### src/rtl/mux_sel_arb_if.sv
// Handshake and data bundle between the requesters and the mux feeder.
// The feeder (slave side) returns grants, captured data and the mux selects.
interface mux_sel_arb_if #(
    parameter int WIDTH = 4
);
    logic [2:0]       req;
    logic [WIDTH-1:0] din0;
    logic [WIDTH-1:0] din1;
    logic [WIDTH-1:0] din2;
    logic [2:0]       gnt;
    logic [WIDTH-1:0] ip1;
    logic [WIDTH-1:0] ip2;
    logic [WIDTH-1:0] ip3;
    logic             sel1;
    logic             sel2;
    logic             sel3;
    logic             busy;

    modport master (
        output req, din0, din1, din2,
        input  gnt, ip1, ip2, ip3, sel1, sel2, sel3, busy
    );

    modport slave (
        input  req, din0, din1, din2,
        output gnt, ip1, ip2, ip3, sel1, sel2, sel3, busy
    );
endinterface

### src/rtl/mux_sel_arb.sv
// Round-robin feeder for the 3-input priority mux: captures the winner's word
// and holds exactly one select high for HOLD_CYCLES cycles per grant.
//
//   state | meaning
//   IDLE  | all selects low; arbitrate on the next edge if any req is set
//   HOLD  | one select high; hold timer counts down to terminal count 0
module mux_sel_arb #(
    parameter int WIDTH       = 4,
    parameter int HOLD_CYCLES = 2
) (
    input logic          clk,
    input logic          rst_n,
    mux_sel_arb_if.slave bus
);
    typedef enum logic {
        IDLE = 1'b0,
        HOLD = 1'b1
    } state_t;

    localparam logic [3:0] HOLD_LOAD = 4'(HOLD_CYCLES - 1);

    state_t           state_q;
    logic [3:0]       cnt_q;
    logic [1:0]       last_q;
    logic [2:0]       gnt_q;
    logic [2:0]       sel_q;
    logic [WIDTH-1:0] ip1_q;
    logic [WIDTH-1:0] ip2_q;
    logic [WIDTH-1:0] ip3_q;

    logic [2:0]       gnt_d;
    logic [1:0]       win_d;

    // Scan starts just after the last winner, so the last winner is checked last.
    always_comb begin
        gnt_d = 3'b000;
        case (last_q)
            2'd0: begin
                if (bus.req[1])      gnt_d = 3'b010;
                else if (bus.req[2]) gnt_d = 3'b100;
                else if (bus.req[0]) gnt_d = 3'b001;
            end
            2'd1: begin
                if (bus.req[2])      gnt_d = 3'b100;
                else if (bus.req[0]) gnt_d = 3'b001;
                else if (bus.req[1]) gnt_d = 3'b010;
            end
            default: begin
                if (bus.req[0])      gnt_d = 3'b001;
                else if (bus.req[1]) gnt_d = 3'b010;
                else if (bus.req[2]) gnt_d = 3'b100;
            end
        endcase
        win_d = gnt_d[2] ? 2'd2 : (gnt_d[1] ? 2'd1 : 2'd0);
    end

    always_ff @(posedge clk) begin
        if (!rst_n) begin
            state_q <= IDLE;
            cnt_q   <= 4'd0;
            last_q  <= 2'd2;
            gnt_q   <= 3'b000;
            sel_q   <= 3'b000;
            ip1_q   <= '0;
            ip2_q   <= '0;
            ip3_q   <= '0;
        end else begin
            gnt_q <= 3'b000;
            unique case (state_q)
                IDLE: begin
                    if (gnt_d != 3'b000) begin
                        gnt_q   <= gnt_d;
                        sel_q   <= gnt_d;
                        cnt_q   <= HOLD_LOAD;
                        last_q  <= win_d;
                        state_q <= HOLD;
                        if (gnt_d[0]) ip1_q <= bus.din0;
                        if (gnt_d[1]) ip2_q <= bus.din1;
                        if (gnt_d[2]) ip3_q <= bus.din2;
                    end
                end
                HOLD: begin
                    // Requests are deliberately ignored here; they wait for IDLE.
                    if (cnt_q != 4'd0) begin
                        cnt_q <= cnt_q - 4'd1;
                    end else begin
                        sel_q   <= 3'b000;
                        state_q <= IDLE;
                    end
                end
            endcase
        end
    end

    assign bus.gnt  = gnt_q;
    assign bus.sel1 = sel_q[0];
    assign bus.sel2 = sel_q[1];
    assign bus.sel3 = sel_q[2];
    assign bus.ip1  = ip1_q;
    assign bus.ip2  = ip2_q;
    assign bus.ip3  = ip3_q;
    assign bus.busy = (state_q == HOLD);
endmodule

### src/flat_wrapper.sv
// flat-port wrapper written by rule: the top's interface ports become plain ports
module mux_sel_arb_flat 
#(
    parameter int WIDTH       = 4,
    parameter int HOLD_CYCLES = 2
)
  (clk, rst_n, bus_req, bus_din0, bus_din1, bus_din2, bus_gnt, bus_ip1, bus_ip2, bus_ip3, bus_sel1, bus_sel2, bus_sel3, bus_busy);
  mux_sel_arb_if #(.WIDTH(WIDTH)) bus_i ();
  input logic clk;
  input logic rst_n;
  input wire logic [$bits(bus_i.req)-1:0] bus_req;
  input wire logic [$bits(bus_i.din0)-1:0] bus_din0;
  input wire logic [$bits(bus_i.din1)-1:0] bus_din1;
  input wire logic [$bits(bus_i.din2)-1:0] bus_din2;
  output wire logic [$bits(bus_i.gnt)-1:0] bus_gnt;
  output wire logic [$bits(bus_i.ip1)-1:0] bus_ip1;
  output wire logic [$bits(bus_i.ip2)-1:0] bus_ip2;
  output wire logic [$bits(bus_i.ip3)-1:0] bus_ip3;
  output wire logic [$bits(bus_i.sel1)-1:0] bus_sel1;
  output wire logic [$bits(bus_i.sel2)-1:0] bus_sel2;
  output wire logic [$bits(bus_i.sel3)-1:0] bus_sel3;
  output wire logic [$bits(bus_i.busy)-1:0] bus_busy;
  assign bus_i.req = bus_req;
  assign bus_i.din0 = bus_din0;
  assign bus_i.din1 = bus_din1;
  assign bus_i.din2 = bus_din2;
  assign bus_gnt = bus_i.gnt;
  assign bus_ip1 = bus_i.ip1;
  assign bus_ip2 = bus_i.ip2;
  assign bus_ip3 = bus_i.ip3;
  assign bus_sel1 = bus_i.sel1;
  assign bus_sel2 = bus_i.sel2;
  assign bus_sel3 = bus_i.sel3;
  assign bus_busy = bus_i.busy;
  mux_sel_arb #(.WIDTH(WIDTH), .HOLD_CYCLES(HOLD_CYCLES)) u_core (.clk(clk), .rst_n(rst_n), .bus(bus_i));
endmodule
### config.mk
export PLATFORM = ihp-sg13g2
export DESIGN_NAME = mux_sel_arb_flat
export DESIGN_NICKNAME = d
export VERILOG_FILES = /design/src/rtl/mux_sel_arb_if.sv /design/src/rtl/mux_sel_arb.sv /design/src/flat_wrapper.sv
export SDC_FILE = /design/constraint.sdc
export NUM_CORES = 1
export LEC_CHECK = 0
export ABC_AREA = 1
export BUFFER_PORTS_ARGS = -buffer_cell sg13g2_buf_4
export CAP_MARGIN = 20
export CORE_MARGIN = 18
export CORE_UTILIZATION = 45
export DETAILED_ROUTE_END_ITERATION = 6
export HOLD_SLACK_MARGIN = 0.05
export PLACE_DENSITY = 0.79
export SYNTH_ARGS = -nofsm -noshare
export SYNTH_HDL_FRONTEND = slang
export SYNTH_SLANG_ARGS = --single-unit
### constraint.sdc
create_clock -name clk -period 1.2 [get_ports clk]
set_input_delay 0.24 -clock clk [delete_from_list [all_inputs] [get_ports clk]]
set_output_delay 0.24 -clock clk [all_outputs]
set_load 0.005 [all_outputs]
# Yosys cells after proc, flatten, opt, wreduce, memory -nomap -nowiden
# Index checks and enable logic that the tools add are counted.
[op_classes]
eq_ne = 4
addsub = 1
mul = 0
n_reduce_logical = 10
mux = 21
n_lt_le_gt_ge = 0
n_shift = 0
div_mod_pow = 0
bitwise = 3
[op_table]
columns = ["cell", "n"]
rows = [
  ["3-bit 2-to-1 mux", 9],
  ["3-bit case mux with 2 select lines", 2],
  ["3-bit AND reduction", 3],
  ["4-bit 2-to-1 mux", 2],
  ["4-bit case mux with 2 select lines", 1],
  ["2-bit AND reduction", 3],
  ["1-bit 2-to-1 mux", 4],
  ["2-bit 2-to-1 mux", 2],
  ["2-bit inequality test, second input constant", 2],
  ["4-bit nonzero test", 1],
  ["4-bit by 1-bit subtractor with 4-bit output, second input constant", 1],
  ["1-bit NOT", 3],
  ["3-bit nonzero test", 1],
  ["3-bit OR reduction", 1],
  ["2-bit by 1-bit equality test with 1-bit output, second input constant", 1],
  ["2-bit zero test", 1],
  ["2-bit by 1-bit inequality test with 1-bit output, second input constant", 1],
  ["1-bit case mux with 2 select lines", 1],
]
[totals]
elab_cells = 47
latch_bits = 0
output_inout_bits = 19
input_bits = 17
mem_count = 0
ram_bits = 0
romBits = 0
ff_bits = 25

# Depth between registers and ports, before layout
# Gate-level depths: netlist (run 1).
[depth]
ltp_word = 7
ltp_mapped = 9
depth_no_buf = 9

# Least setup slack after synthesis (run 1)
# No wires, ideal clock.
[synth_path]
path_kind = "in2reg"
from = "input bus_req[1]"
to = "register u_core.ip1_q[0] (netlist: u_core.bus.ip1[0])"
path_buffers = 0
t_required_ns = 1.080
setup_time_ns = 0.120
setup_slack_ns = 0.332
stages = 8
arrival_ns = 0.748
path_cell_list = "inv_4 > nor3_2 > nor2_1 > nand2_1 > nand2_2 > nor2b_2 > nor2_1 > nor2_1"
[synth_via]
elab_chain_cells = 6
elab_cells_between_ends = 9
classes_between = "mux (7); reduce/logical (2)"
[synth_lines]
columns = ["element", "line", "source"]
rows = [
  ["from (decl)", "flat_wrapper.sv:11", "input wire logic [$bits(bus_i.req)-1:0] bus_req;"],
  ["2-bit 2-to-1 mux", "mux_sel_arb.sv:46", "else if (bus.req[1]) gnt_d = 3'b010;"],
  ["3-bit 2-to-1 mux", "mux_sel_arb.sv:45", "else if (bus.req[0]) gnt_d = 3'b001;"],
  ["3-bit 2-to-1 mux", "mux_sel_arb.sv:44", "if (bus.req[2]) gnt_d = 3'b100;"],
  ["3-bit case mux with 2 select lines *", "mux_sel_arb.sv:37", "case (last_q)"],
  ["3-bit nonzero test", "mux_sel_arb.sv:71", "if (gnt_d != 3'b000) begin"],
  ["3-bit AND reduction (no source line) *", "-", ""],
  ["to (signal assigned)", "mux_sel_arb.sv:77", "if (gnt_d[0]) ip1_q <= bus.din0;"],
  ["to (decl)", "mux_sel_arb.sv:27", "logic [WIDTH-1:0] ip1_q;"],
]
# Mark *: on every way between the ends. The rest lies on a longest branch, timed or not.
# A chain may end at the register's enable or synchronous reset.

# Final worst setup path (run 1)
[layout_path]
from = "register u_core.last_q[1]"
to = "register u_core.ip2_q[2] (netlist: u_core.bus.ip2[2])"
[layout_via]
elab_chain_cells = 4
elab_cells_between_ends = 5
classes_between = "eq/ne (1); mux (1); reduce/logical (3)"
[layout_lines]
columns = ["element", "line", "source"]
rows = [
  ["from (decl)", "mux_sel_arb.sv:24", "logic [1:0] last_q;"],
  ["from (signal assigned)", "mux_sel_arb.sv:75", "last_q <= win_d;"],
  ["2-bit by 1-bit equality test with 1-bit output or 2-bit zero test (tied branches)", "mux_sel_arb.sv:37", ""],
  ["3-bit case mux with 2 select lines *", "mux_sel_arb.sv:37", ""],
  ["3-bit nonzero test", "mux_sel_arb.sv:71", ""],
  ["3-bit AND reduction (no source line) *", "-", ""],
  ["to (signal assigned)", "mux_sel_arb.sv:78", "if (gnt_d[1]) ip2_q <= bus.din1;"],
  ["to (decl)", "mux_sel_arb.sv:28", "logic [WIDTH-1:0] ip2_q;"],
]
# Marks and branches as above.

==> impl_metrics.yaml, run 1 <==
status:
  status: "completed"
min_path:
  hold_depth: 3
  hold_path_class: "input port to flop"
  hold_path_startpoint: "rst_n"
  worstHoldEndpoint: "u_core.cnt_q[1]"
floorplanning:
  core_um2: 4740
  die_w_um: 106
  num_io_pins: 36
  n_tap_cell: 0
  start_util: 0.466
  dieArea_um2: 11200
  rows: 18
  die_h_um: 106
detailed_routing:
  via_per_inst: 4.92
  num_vias: 1052
  drt_pre_antenna_iters: 4
  detail-route-antenna-nets: 0
  drt-initial-drc-count: 112
  routedWlPerCell_um: 19.4
  drc: 0
  drt-total-wl_mm: 4.15
cells_and_area:
  drive_above_1_share: 0.252
  seq_area_um2: 1220
  fin_nets: 230
  multi_input_area_um2: 829
  fin_cells: 214
  diodes: 0
  syn_to_final_growth_pct: 35.6
  fill_cells: 265
timing:
  finClkSkew_ns: 0.00372
  post-route-period-util: 0.894
  final.setup.tns_ns: 0
  setup_violations: 0
  max_slew_margin: 0.907
  hold_viol_final: 0
  worstMarginPinSlew_ns: 0.234
  finalMaxSlewViolations: 0
  drv_fanout: 0
  fin_crit_ns: 1.07
  max_freq_mhz: 932
  grt_setup_unrepaired: "no"
global_routing:
  grtUsagemetal2: 0.162
  grt.busiest_layer: "Metal2"
  antenna_found_initial: 0
  grt_util_all_layers: 0.0561
  grt_first_pass_wirelength_mm: 6.78
  metal3_usage: 0.0742
  grt_overflow: 0
  grt_pass1_vias: 1095
  grt.metal4_usage: 0
  grt_max_degree: 9
synth:
  syn_area_per_cell_um2: 15.3
  synth_area_leaders: "dfrbpq_1 (55%), nor2_1 (8.5%), nand2_1 (6.9%)"
  yosysMostFrequentCell: "nor2_1"
  synth_top_area_cell: "dfrbpq_1"
  ys_types: 20
  synth_commonest_cells: "nor2_1 (26), dfrbpq_1 (25), nand2_1 (21), inv_1 (17)"
  ys.flop_type: "dfrbpq_1"
  yosysWarnings: 1
  synth_seq_area_share: 0.555
  synth.top_cell.area_share: 0.555
  synth-seq-cells: 25
  postSynthCellCount: 144
  synth.cell_area_um2: 2210
clock_network:
  cts_hold_buf: 0
  cts_setup_buffers: 0
  clkSlewWorstSetupHoldPaths_ns: 0.05
  cts_tree: "built"
  cts_made_buffers: 5
  clock_latency_ns: 0.19
  cts_htree_levels: 2
  cts.path.max_buffers: 2
  clock-sinks: 25
  ctsResizeCount: 0
  cts_root_buffer: "buf_4"
critical_path:
  reg2reg_from: "u_core.last_q[1]"
  r2r_setup_slack_ns: 0.13
  crit_arrival_ns: 1.14
  worst_r2r_endpoint: "u_core.bus.ip2[2]"
  path_class: "flop to flop"
  crit_required_ns: 1.27
  critPathMaxFanout: 8
  cp-end-kind: "flop"
  reg2reg_depth: 7
  worstSetupStartpointType: "flop"
power_and_ir_drop:
  p_leak_uw: 0.126
  p_per_area_nw_per_um2: 650
  peakVddDrop_v: 0.00536
run:
  cap_viol_max_count: 0
place:
  dp_cells: 206
  gp_congestion: 0.490
  place.port_buffers: 35
  dp_hpwl_mm: 3.50
==> how the worst max path moves through the flow <==
| stage | cells past startpoint | slack, ns | end | startpoint |
|---|---|---|---|---|
| after floorplan | 8 | 0.33 | u_core.bus.ip1[0] | bus_req[1] |
| after global placement | 8 | 0.13 | u_core.bus.ip1[3] | bus_req[1] |
| after detailed placement | 7 | 0.09 | u_core.bus.ip2[2] | bus_req[1] |
| after CTS | 7 | 0.14 | u_core.bus.ip2[2] | u_core.last_q[1] |
| after global routing | 8 | 0.03 | u_core.bus.ip1[2] | u_core.last_q[1] |
| final | 7 | 0.13 | u_core.bus.ip2[2] | u_core.last_q[1] |
==> cell type report <==
class / instances / share of cell area
flip-flops and latches: 25 / 0.409
inverters: 21 / 0.0442
multi-input cells: 96 / 0.277
tie cells: 25 / 0.0606
clock buffers: 5 / 0.0242
repair buffers: 39 / 0.179
clock inverters: 3 / 0.00545
==> critical path: stages, from the launching register on <==
cell and delay (ns):
dfrbpq_1 0.24, inv_4 0.04, nand3b_1 0.14, nand2_1 0.11, nand2_2 0.08, buf_1 0.16
o21ai_1 0.13, a21oi_1 0.06
==> placed cells by master, fill, tap and decap left out, types with 2 or more instances in the layout <==
cell type and instances:
buf_4 40, nor2_1 26, dfrbpq_1 25, tiehi 25
nand2_1 21, inv_1 20, a21oi_1 10, nand3_1 10
nor3_1 8, o21ai_1 6, nor2_2 4, buf_1 4
inv_4 3, nand2_2 3, nand3b_1 2, nor3_2 2
==> where the power goes <==
part / switching, µW / total (µW) / internal [µW]
Clock: 180 / 342 / 162
Combinational: 164 / 320 / 155
Sequential: 44.1 / 1280 / 1240
==> sequential cells by signal, indices dropped and copies added, names as in the netlist <==
signal	count
u_core.bus.ip1	4
u_core.last_q	2
u_core.bus.ip2	4
u_core.sel_q	3
u_core.bus.gnt	3
u_core.bus.busy	1
u_core.cnt_q	4
u_core.bus.ip3	4
==> routing by layer <==
metal,wire length [µm],vias to the layer above
Metal1,-,590
Metal2,2580,449
Metal3,1500,13
Metal4,60,0
Metal5,0,-
==> metrics by stage <==
step	power [µW]	setup slack, ns	instance area [µm²]	utilization	hold WS (ns)
final	1940	0.127	2990	0.632	0.228
after global routing	2040	0.0317	2990	0.632	0.220
after floorplan	1450	0.332	2380	-	0.256
after global placement	1600	0.128	2900	0.613	0.269
after CTS	1960	0.138	2990	0.632	0.224
after detailed placement	1620	0.0870	2900	0.613	0.283
==> cells by family after synthesis <==
group                  count (synthesis)  synth area share
and+or+nand+nor                       79             0.304
DFF                                   25             0.555
buffers and inverters                 22            0.0666
AOI/OAI and AO/OA                     17            0.0715
other                                  1           0.00329
(Power assumes the default switching activity.)
==> inputs of run 2 (changes only) <==
--- a/config.mk
+++ b/config.mk
@@ -5,7 +5,6 @@
 export SDC_FILE = /design/constraint.sdc
 export NUM_CORES = 1
 export LEC_CHECK = 0
-export ABC_AREA = 1
 export BUFFER_PORTS_ARGS = -buffer_cell sg13g2_buf_4
 export CAP_MARGIN = 20
 export CORE_MARGIN = 18
==> impl_metrics.yaml, run 2 <==
critical_path:
  critPathMaxFanout: 7
  max_stage_delay_ns: 0.26
  cp-end-kind: "output pin"
  path_cells: "buf_1 -> buf_4"
  crit_arrival_ns: 0.70
  path_class: "flop to output pin"
  cpMaxStageDelayCell: "dfrbpq_1"
  worstSetupStartpointType: "flop"
  crit_required_ns: 0.96
cells_and_area:
  drive_above_1_share: 0.232
  syn_to_final_growth_pct: 34.5
  fill_cells: 242
  fin_util: 0.630
  final_common_cell: "buf_4"
  fin_nets: 206
  final_cell_mix: "buf_4 (40), and2_1 (26), dfrbpq_1 (25), tiehi (25), mux2_1 (12)"
  diodes: 0
power_and_ir_drop:
  internal_power_uw: 1460
  p_per_area_nw_per_um2: 587
  p_switching_uw: 286
  peakVddDrop_v: 0.00585
  swShare: 0.163
  pwr-share-seq: 0.687
  clock_power_share: 0.194
  p_comb_frac: 0.119
  p_leak_uw: 0.129
timing:
  setup_violations: 0
  finClkSkew_ns: 0.00536
  max_freq_mhz: 1060
  grt_setup_unrepaired: "no"
  worstMarginPinSlew_ns: 0.247
  fin_crit_ns: 0.944
  finalMaxSlewViolations: 0
  hold_viol_final: 0
  max_slew_margin: 0.902
  post-route-period-util: 0.787
  layout_setup_ws_ns: 0.256
  drv_fanout: 0
  whs_ns: 0.304
  final.setup.tns_ns: 0
synth:
  yosysWarnings: 1
  yosysMostFrequentCell: "and2_1"
  synth-seq-cells: 25
  synth_seq_area_share: 0.552
  postSynthCellCount: 121
  synth.cell_area_um2: 2220
  synth_commonest_cells: "and2_1 (26), dfrbpq_1 (25), mux2_1 (12)"
  ys_types: 26
  synth_area_leaders: "dfrbpq_1 (55%), and2_1 (11%), mux2_1 (9.8%)"
  ys.flop_type: "dfrbpq_1"
  syn_area_per_cell_um2: 18.3
  synth_top_area_cell: "dfrbpq_1"
  synth.top_cell.area_share: 0.552
detailed_routing:
  routedWlPerCell_um: 21.9
  detail-route-antenna-nets: 0
  drt-initial-drc-count: 68
  drt-total-wl_mm: 4.16
  drc: 0
  via_per_inst: 5.25
  num_vias: 997
  drt_pre_antenna_iters: 4
floorplanning:
  die_w_um: 106
  num_io_pins: 36
  core_um2: 4740
  start_util: 0.468
  dieArea_um2: 11300
  die_h_um: 106
  rows: 18
  n_tap_cell: 0
min_path:
  hold_path_class: "input port to flop"
global_routing:
  grt_max_degree: 9
  grt_overflow: 0
  grt_util_all_layers: 0.0550
  grt_pass1_vias: 1007
  antenna_found_initial: 0
  grt_first_pass_wirelength_mm: 6.53
clock_network:
  cts_made_buffers: 5
  cts_tree: "built"
  clkSlewWorstSetupHoldPaths_ns: 0.05
  cts.path.max_buffers: 2
  cts_htree_levels: 2
  clock-sinks: 25
  cts_setup_buffers: 0
  cts_hold_buf: 0
  clock_latency_ns: 0.19
  cts_root_buffer: "buf_4"
  ctsResizeCount: 0
place:
  place.port_buffers: 35
  gp_congestion: 0.453
  preCtsSetupSlack_ns: 0.158
  dp_hpwl_mm: 3.44
run:
  cap_viol_max_count: 0
status:
  status: "completed"
## run 2: worst paths after layout
path,startpoint,endpoint,slack (ns),cells after the start
max reg2reg,u_core.bus.busy,u_core.cnt_q[2],0.28,4
min,bus_din2[0],u_core.bus.ip3[0],0.30,3
max,u_core.bus.busy,bus_busy,0.26,2
min reg2reg,u_core.cnt_q[3],u_core.cnt_q[3],0.31,2
## run 2: logic make-up after synthesis
logic type	synth area share
other	0.00327
AOI/OAI and AO/OA	0.0687
DFF	0.552
muxes	0.0982
and+or+nand+nor	0.243
buffers and inverters	0.0344
## run 2: stage by stage
stage | total power, µW | instances | cell area (µm²)
after detailed placement | 1430 | 182 | 2890
after global placement | 1420 | 182 | 2890
after global routing | 1820 | 190 | 2980
after CTS | 1770 | 190 | 2980
final | 1750 | 190 | 2980
after floorplan | 1330 | 145 | 2390
## run 2: cell type report
type                            count  area (µm²)  area share
Clock buffer                        5        72.6      0.0243
Clock inverter                      3        16.3     0.00547
Inverter                            5        27.2     0.00912
Multi-Input combinational cell     86         909       0.305
Sequential cell                    25        1220       0.411
Tie cell                           25         181      0.0608
Timing Repair Buffer               41         552       0.185
## run 2: worst max-delay path, delay by kind of cell, from the launching register on
kind / cells / cell delay, ns
flip-flops: 1 / 0.26
buffers and inverters: 2 / 0.25
## run 2: routing by layer
layer,vias to the layer above,global-route usage,routed length [µm],share of wire
Metal5,-,0,0,0
Metal4,0,0,155,0.037
Metal3,30,0.0729,1560,0.37
Metal2,436,0.158,2440,0.59
Metal1,531,-,-,-
## run 2: power by group through the flow
stage / clock [µW] / combinational (µW) / sequential (µW)
final: 339 / 208 / 1200
after global routing: 386 / 229 / 1210
after CTS: 355 / 209 / 1200
after detailed placement: 0 / 208 / 1220
after global placement: 0 / 201 / 1220
after floorplan: 0 / 114 / 1210
==> inputs of run 3 (changes only) <==
--- a/config.mk
+++ b/config.mk
@@ -5,6 +5,7 @@
 export SDC_FILE = /design/constraint.sdc
 export NUM_CORES = 1
 export LEC_CHECK = 0
+export ABC_AREA = 1
 export BUFFER_PORTS_ARGS = -buffer_cell sg13g2_buf_4
 export CAP_MARGIN = 20
 export CORE_MARGIN = 18
==> constraint.sdc (replaced) <==
create_clock -name clk -period 1 [get_ports clk]
set_input_delay 0.2 -clock clk [delete_from_list [all_inputs] [get_ports clk]]
set_output_delay 0.2 -clock clk [all_outputs]
set_load 0.005 [all_outputs]
==> impl_metrics.yaml, run 3 (same netlist as run 1, synthesis figures left out) <==
critical_path:
  cpMostUsedCell: "nor2_1"
  crit_required_ns: 1.07
  worstSetupStartpointType: "flop"
  cpMaxStageDelayCell: "dfrbpq_2"
  reg2reg_from: "u_core.last_q[1]"
  max_stage_delay_ns: 0.23
  worst_r2r_endpoint: "u_core.bus.ip1[3]"
  reg2reg_depth: 8
  crit_arrival_ns: 1.07
  critPathMaxFanout: 8
  r2r_setup_slack_ns: 0.008
  cp-end-kind: "flop"
  path_cells: "nor2_2 -> nor2_1 -> nor2_1 -> nand2_2 -> nand2_2 -> nor2b_2 -> nor2_1 -> nor2_1"
  path_class: "flop to flop"
clock_network:
  clock-sinks: 25
  cts_made_buffers: 5
  cts.path.max_buffers: 2
  cts_htree_levels: 2
  clkSlewWorstSetupHoldPaths_ns: 0.05
  cts_root_buffer: "buf_4"
  clock_latency_ns: 0.19
  cts_tree: "built"
timing:
  hold_viol_final: 0
  finClkSkew_ns: 0.00305
  fin_crit_ns: 0.992
  max_slew_margin: 0.930
  finalMaxSlewViolations: 0
  max_freq_mhz: 1010
  post-route-period-util: 0.992
  grt_setup_unrepaired: "yes"
  worstMarginPinSlew_ns: 0.175
  drv_fanout: 0
  setup_violations: 0
place:
  place.port_buffers: 35
  dp_cells: 209
  gp_congestion: 0.490
  dp_hpwl_mm: 3.63
power_and_ir_drop:
  peakVddDrop_v: 0.00669
  power.total_uw: 2390
  p_comb_frac: 0.182
  internal_power_uw: 1900
  swShare: 0.207
  pwr-share-seq: 0.648
  p_switching_uw: 496
  clock_power_share: 0.170
  p_leak_uw: 0.121
  p_per_area_nw_per_um2: 766
min_path:
  hold_path_startpoint: "rst_n"
  hold_path_class: "input port to flop"
  worstHoldEndpoint: "u_core.bus.ip1[1]"
  hold_depth: 3
cells_and_area:
  final_cell_mix: "buf_4 (42), tiehi (25), nor2_1 (22), dfrbpq_1 (21), inv_1 (19)"
  syn_to_final_growth_pct: 41.7
  fin_cells: 222
  drive_above_1_share: 0.329
  fin_nets: 238
  diodes: 0
  final_common_cell: "buf_4"
run:
  cap_viol_max_count: 0
floorplanning:
  die_h_um: 106
  die_w_um: 106
  num_io_pins: 36
  rows: 18
  start_util: 0.466
  dieArea_um2: 11200
  core_um2: 4740
  n_tap_cell: 0
global_routing:
  antenna_found_initial: 0
  grt_pass1_vias: 1107
  grt_util_all_layers: 0.0570
  grt_max_degree: 9
  grt_first_pass_wirelength_mm: 6.87
  grt_overflow: 0
detailed_routing:
  drt-initial-drc-count: 107
  drt_pre_antenna_iters: 4
  drc: 0
  routedWlPerCell_um: 20.9
  drt-total-wl_mm: 4.64
  detail-route-antenna-nets: 0
  via_per_inst: 5.28
  num_vias: 1173
status:
  status: "completed"
[run 3: changes by cell type in the layout (fill, tap and decap cells not counted), moves of 5 or more]
cell,change
nand2b_1,-5
nand3_1,+9
mux2_1,-12
nand2_2,+8
nand2_1,+10
inv_1,+11
nor2_1,+16
nor2_2,+6
and2_1,-26
[run 3: cell type report]
| cell class | instances | area [µm²] |
|---|---|---|
| clock buffer | 5 | 72.6 |
| clock inverter | 3 | 16.3 |
| fill | 235 | 1610 |
| inverter | 21 | 134 |
| multi-input combinational | 96 | 882 |
| sequential | 25 | 1230 |
| tie | 25 | 181 |
| timing repair buffer | 47 | 610 |
[run 3: metrics by stage]
step / utilization / setup TNS [ns] / hold WS (ns) / area, µm² / setup slack (ns)
global placement: 0.619 / 0 / 0.269 / 2930 / 0.0164
floorplan: - / 0 / 0.256 / 2380 / 0.140
CTS: 0.640 / 0 / 0.171 / 3030 / 0.00414
finish: 0.661 / 0 / 0.177 / 3130 / 0.00847
detailed placement: 0.619 / -0.307 / 0.284 / 2930 / -0.0593
global route: 0.661 / -0.526 / 0.168 / 3130 / -0.0691
[run 3: worst max-delay path, delay by kind of cell (launching register included)]
family	cells	cell delay, ns
DFF	1	0.23
and+or+nand+nor	8	0.65
[run 3: what timing repair did]
action                     in CTS  in global routing
resized for setup               2                 16
setup endpoints to repair       7                 19
setup buffers                   1                  6
pin swaps                       2                 10
cloned                          0                  0
hold buffers                    0                  0
[run 3: routing by layer]
metal	share of wire	GRT usage	wire (µm)
Metal2	0.58	0.165	2680
Metal3	0.37	0.0745	1710
Metal4	0.054	0.000880	252
Metal5	0	0	0
[run 3: worst max path at each step]
stage | start | to | cells after the start
final | u_core.last_q[1] | u_core.bus.ip1[3] | 8
after global placement | bus_req[1] | u_core.bus.gnt[1] | 7
after floorplan | u_core.last_q[1] | u_core.bus.ip1[0] | 8
after CTS | u_core.cnt_q[0] | u_core.cnt_q[2] | 7
after global routing | u_core.last_q[1] | u_core.bus.ip1[3] | 9
after detailed placement | bus_req[1] | u_core.bus.ip1[2] | 10
[run 3: power groups by stage]
| stage | Combinational (µW) | Sequential, µW | Clock [µW] |
|---|---|---|---|
| floorplan | 199 | 1550 | 0 |
| global placement | 376 | 1560 | 0 |
| detailed placement | 396 | 1560 | 0 |
| CTS | 400 | 1540 | 423 |
| global route | 482 | 1560 | 463 |
| finish | 436 | 1550 | 407 |
